## src/rtl/wm_dispense_arbiter.sv

```systemverilog
// wm_dispense_arbiter: round-robin arbiter for one shared water valve / soap pump.
// Each grant runs a timed water fill, a timed soap dose and a one-cycle DONE.
// All state changes happen on the falling edge of CLOCK. nRESET is asynchronous and active-low.
module wm_dispense_arbiter #(
  parameter int N          = 4,
  parameter int CW         = 5,
  parameter int REG_FILL   = 8,
  parameter int LRG_FILL   = 12,
  parameter int SOAP_TICKS = 3
) (
  input  logic         CLOCK,
  input  logic         nRESET,
  input  logic [N-1:0] REQ,
  input  logic [N-1:0] LARGE,
  output logic [N-1:0] GNT,
  output logic [N-1:0] DONE,
  output logic         WATER_ON,
  output logic         SOAP_ON,
  output logic         BUSY
);

  localparam int PW = (N > 1) ? $clog2(N) : 1;

  typedef enum logic [1:0] {
    IDLE = 2'd0,
    FILL = 2'd1,
    SOAP = 2'd2,
    ACK  = 2'd3
  } state_t;

  state_t          state_q, state_d;
  logic [PW-1:0]   g_q, g_d;
  logic [PW-1:0]   rr_q, rr_d;
  logic [CW-1:0]   cnt_q, cnt_d;
  logic [PW-1:0]   pick;
  logic            found;
  logic [N-1:0]    g_onehot;

  // Round-robin search: first asserted REQ at or above rr_ptr, wrapping modulo N.
  always_comb begin
    int unsigned idx;
    found = 1'b0;
    pick  = '0;
    idx   = 0;
    for (int unsigned k = 0; k < unsigned'(N); k++) begin
      idx = (32'(rr_q) + k) % unsigned'(N);
      if (!found && REQ[idx[PW-1:0]]) begin
        found = 1'b1;
        pick  = idx[PW-1:0];
      end
    end
  end

  // State, grant index, round-robin pointer and tick counter registers.
  always_ff @(negedge CLOCK or negedge nRESET) begin
    if (!nRESET) begin
      state_q <= IDLE;
      g_q     <= '0;
      rr_q    <= '0;
      cnt_q   <= '0;
    end else begin
      state_q <= state_d;
      g_q     <= g_d;
      rr_q    <= rr_d;
      cnt_q   <= cnt_d;
    end
  end

  // Next-state logic. Load size is used only when the counter is loaded at grant,
  // so later changes to LARGE cannot affect the running fill.
  always_comb begin
    state_d = state_q;
    g_d     = g_q;
    rr_d    = rr_q;
    cnt_d   = cnt_q;
    case (state_q)
      IDLE: begin
        if (found) begin
          g_d     = pick;
          rr_d    = (pick == PW'(N - 1)) ? '0 : pick + PW'(1);
          cnt_d   = LARGE[pick] ? CW'(LRG_FILL - 1) : CW'(REG_FILL - 1);
          state_d = FILL;
        end
      end
      FILL: begin
        if (!REQ[g_q]) begin
          cnt_d   = '0;
          state_d = IDLE;
        end else if (cnt_q == '0) begin
          cnt_d   = CW'(SOAP_TICKS - 1);
          state_d = SOAP;
        end else begin
          cnt_d   = cnt_q - CW'(1);
        end
      end
      SOAP: begin
        if (!REQ[g_q]) begin
          cnt_d   = '0;
          state_d = IDLE;
        end else if (cnt_q == '0) begin
          state_d = ACK;
        end else begin
          cnt_d   = cnt_q - CW'(1);
        end
      end
      ACK: begin
        cnt_d   = '0;
        state_d = IDLE;
      end
      default: begin
        cnt_d   = '0;
        state_d = IDLE;
      end
    endcase
  end

  // Moore output decode from the registered state and grant index.
  always_comb begin
    g_onehot = N'(1) << g_q;
    GNT      = '0;
    DONE     = '0;
    WATER_ON = 1'b0;
    SOAP_ON  = 1'b0;
    BUSY     = 1'b0;
    case (state_q)
      FILL: begin
        GNT      = g_onehot;
        WATER_ON = 1'b1;
        BUSY     = 1'b1;
      end
      SOAP: begin
        GNT     = g_onehot;
        SOAP_ON = 1'b1;
        BUSY    = 1'b1;
      end
      ACK: begin
        GNT  = g_onehot;
        DONE = g_onehot;
        BUSY = 1'b1;
      end
      default: begin
        GNT = '0;
      end
    endcase
  end

endmodule

```

## config.mk

```make
export PLATFORM = ihp-sg13g2
export DESIGN_NAME = wm_dispense_arbiter
export DESIGN_NICKNAME = d
export VERILOG_FILES = /design/src/rtl/wm_dispense_arbiter.sv
export SDC_FILE = /design/constraint.sdc
export NUM_CORES = 1
export LEC_CHECK = 0
export BUFFER_PORTS_ARGS = -buffer_cell sg13g2_buf_2
export CORE_AREA = 18 18 81 84
export DETAILED_ROUTE_END_ITERATION = 7
export DIE_AREA = 0 0 99 102
export PLACE_DENSITY = 0.71
export SLEW_MARGIN = 15
export SYNTH_ARGS = -nofsm -noshare
export SYNTH_HDL_FRONTEND = slang
export SYNTH_SLANG_ARGS = --single-unit
export TNS_END_PERCENT = 10
```

## constraint.sdc

```tcl
create_clock -name CLOCK -period 1.4 [get_ports CLOCK]
set_clock_uncertainty 0.05 [all_clocks]
set_input_delay 0.14 -clock CLOCK [delete_from_list [all_inputs] [get_ports CLOCK]]
set_output_delay 0.14 -clock CLOCK [all_outputs]
set_load 0.01 [all_outputs]
```

Word level (Yosys, flattened, before mapping)
Index checks and enable logic that the tools add are counted.
Storage, ports and cells
  bits in registers: 11
  input bits: 10
  logic and storage cells: 75
Operators by class
  add/sub/neg operators: 5
  $lt $le $gt $ge: 6
  equal/unequal tests: 8
  shift-type cells: 1
  mux-type cells: 39
  reduce and logical (&&, ||, !) cells: 12
Operators with widths (number)
  $mux W5: 5
  $mux W2: 10
  $pmux W5 S4: 1
  $lt A2 B3 Y1 const B: 6
  $mux W1: 13
  $bmux W1 S2: 6
  $mux W4: 3
  $ne A3 B3 Y1 const B: 3
  $pmux W2 S4: 1
  $eq A2 B2 Y1 const B: 3
  $logic_not A5 Y1: 1
  $sub A5 B1 Y5 const B: 1
  $add A2 B1 Y2 const B: 2
  $add A2 B2 Y2 const B: 2
  $reduce_and A2 Y1: 2
  $shl A1 B2 Y4 const A: 1
  $logic_and A1 B1 Y1: 3
  $logic_not A1 Y1: 3
  $reduce_and A3 Y1: 1
  $reduce_or A3 Y1: 1
  $eq A2 B1 Y1 const B: 1
  $logic_not A2 Y1: 1
  $ne A2 B2 Y1 const B: 1

Depth between registers and ports, before layout
  depth in word-level cells: 17
  gate-level depth with buffers: 6
  gate-level depth less buffers: 6

==> flow_metrics.env <==
export IMPL_n_antenna_cell=0
export IMPL_drt_total_wl_um=3789
export IMPL_failed_checks="setup timing"
export IMPL_vdd_ir_drop_max_mv=9.571
export IMPL_synthMuxAreaShare=0.02315
export IMPL_drive_above_1_share=0.2967
export IMPL_dp_slack_ns=-0.3651
export IMPL_yosysUniqueCellTypes=31
export IMPL_synth_avg_cell_area_um2=13.27
export IMPL_maxSlewViolCount=0
export IMPL_timing_final_hold_violations=0
export IMPL_final_cell_area_mm2=0.002317
export IMPL_synth_top_area_cell="dfrbpq_1"
export IMPL_grt_usage=0.05465
export IMPL_setup_ws_ns=-0.2544
export IMPL_metal2Wirelength_um=2345
export IMPL_path_clk_slew_ns=0.03
export IMPL_clock_sinks=11
export IMPL_synth_top_area_share=0.3275
export IMPL_gp_congestion=0.4810
export IMPL_cts_hold_buf=0
export IMPL_outcome="complete, but fails checks"
export IMPL_synthSimpleGateAreaFrac=0.4289
export IMPL_final_nets=193
export IMPL_syn_cell_area_mm2=0.001646
export IMPL_start_util=0.4104
export IMPL_critPathLaunchType="flop"
export IMPL_vias=1039
export IMPL_synthTopCellsByArea="dfrbpq_1 33%, nor2_1 8.4%, o21ai_1 6.6%"
export IMPL_grt_pass1_wl_um=6314
export IMPL_drt_drc_violations_left=0
export IMPL_multi_input_area_mm2=0.001096
export IMPL_worstPathMaxFanout=6
export IMPL_synth_cells=124
export IMPL_maxCapViolCount=0
export IMPL_yosys_warnings=1
export IMPL_placed_area_mm2=0.001980
export IMPL_viasPerCell=5.709
export IMPL_final_seq_area_um2=546.1
export IMPL_cts_max_path_buffers=2
export IMPL_r2r_cells=7
export IMPL_rr_endpoint="cnt_q[1]"
export IMPL_final_util=0.5778
export IMPL_hold_depth=1
export IMPL_synth_flop_cell="dfrbpq_1"
export IMPL_ctsRootBufferMaster="buf_2"
export IMPL_tap_cells=0
export IMPL_rr_startpoint="g_q[0]"
export IMPL_power_density_mw_per_mm2=840.3
export IMPL_tightestPinTransition_ns=0.2400
export IMPL_dieArea_mm2=0.01010
export IMPL_hold_end="cnt_q[4]"
export IMPL_grt_max_degree=9
export IMPL_wl_metal4_um=54
export IMPL_io_buffers=20
export IMPL_finalSetupViolCount=20
export IMPL_ant_nets=0
export IMPL_drv_fanout=0
export IMPL_cts_made_buffers=3
export IMPL_place_hpwl_um=2881
export IMPL_syn_nets=134
export IMPL_hp_start="cnt_q[4]"
export IMPL_ios=21
export IMPL_htreeDepth=1
export IMPL_drtIter0Drc=72
export IMPL_rsz0062_at_grt="true"
export IMPL_synth_comb_area_leader="simple AND/OR/NAND/NOR gates"
export IMPL_firstDrtPassIters=4
export IMPL_die_height_um=102
export IMPL_n_fill_cell=239
export IMPL_core_region_area_mm2=0.004010
export IMPL_cp_arrival_ns=1.46
export IMPL_highest_layer="Metal4"
export IMPL_syn_to_final_growth_pct=40.79
export IMPL_worstSetupEndpointType="output port"
export IMPL_yosysSeqAreaShare=0.3275
export IMPL_overflow=0
export IMPL_synth_compound_area_frac=0.1565
export IMPL_rows=17
export IMPL_holdCritPathClass="flop to flop"
export IMPL_cts_tree="done"
export IMPL_clk_latency_ns=0.21
export IMPL_relSlewSlack=0.9043
export IMPL_crit_type="flop to output port"
export IMPL_wl_per_cell_um=20.82
export IMPL_total_leakage_power_nw=119.4
export IMPL_reg2reg_slack_ns=0.26
export IMPL_synth_seq_cells=11
export IMPL_metal3_length_um=1390
export IMPL_grt_pass1_vias=1068
export IMPL_antenna_found_initial=0
export IMPL_synthXorXnorAreaFrac=0.008821
export IMPL_required_ns=1.21
export IMPL_die_w_um=99
-- report_power, final --
part,switching (mW),internal (mW)
combinational,0.499,0.524
clock,0.114,0.0693
sequential,0.121,0.619
-- cell families after synthesis --
kind of cell / Yosys count
AOI/OAI and AO/OA: 26
DFF: 11
muxes: 1
and+or+nand+nor: 75
xor gates and xnor gates: 1
buffers and inverters: 10
-- critical path, stage by stage, from the launching register on --
cell and delay, ns:
dfrbpq_2 0.20, buf_2 0.08, nor2_2 0.04, buf_8 0.08, nor3_2 0.06, buf_2 0.10
-- cell usage after synthesis, types with 2 or more instances --
library cell,number
a21o_1,3
a21oi_1,7
a22oi_1,3
buf_4,2
dfrbpq_1,11
inv_1,7
nand2_1,9
nand2b_1,7
nand3_1,6
nand3b_1,2
nand4_1,4
nor2_1,19
nor2b_1,7
nor3_1,3
nor4_1,2
o21ai_1,12
or2_1,3
or3_1,2
or4_1,3
-- final cells by class --
class                           instances  area share
Clock buffer                            3     0.01175
Clock inverter                         12     0.02819
Inverter                                6     0.01488
Multi-Input combinational cell        103      0.4730
Sequential cell                        11      0.2357
Timing Repair Buffer                   47      0.2365
-- cell usage in the layout (no fill, tap or decap), types with 6 or more instances in the layout --
cell,n
buf_1,21
buf_2,21
buf_8,6
dfrbpq_1,7
inv_1,17
nand2_1,7
nand2b_1,7
nand3_1,6
nor2_1,14
nor2_2,6
o21ai_1,12
-- routing by layer --
layer,vias up,track usage
Metal3,12,0.07581
Metal4,0,0.002351
Metal1,567,-
Metal5,-,0
Metal2,460,0.1481
-- timing repair --
item	CTS	global route
setup buffers	2	1
endpoints found under the setup margin	20	20
pin swaps	6	5
gates resized for setup	19	11
-- metrics by stage --
step                      std cells  total power [mW]  setup TNS, ns  hold WS [ns]
after global routing            182             2.096         -3.925        0.3051
after global placement          165             1.578         -3.318        0.2788
after CTS                       181             1.837         -2.993        0.2864
final                           182             1.947         -3.138        0.2820
after floorplan                 124             1.318         -1.358        0.2443
after detailed placement        165             1.604         -3.692        0.2780
-- how the worst max path moves through the flow --
stage	startpoint	cells after the start	slack, ns	to
2_1_floorplan	REQ[2]	5	-0.18	cnt_q[4]
3_3_place_gp	REQ[3]	6	-0.35	cnt_q[3]
3_5_place_dp	REQ[3]	6	-0.37	cnt_q[3]
4_1_cts	state_q[1]	4	-0.24	GNT[3]
5_1_grt	state_q[1]	5	-0.30	GNT[0]
6_report	state_q[1]	5	-0.25	GNT[0]
-- flip-flops by register name (all words and copies together) (netlist names) --
signal	cells
cnt_q	5
g_q	2
rr_q	2
state_q	2
Power figures use the tool's default switching activity.
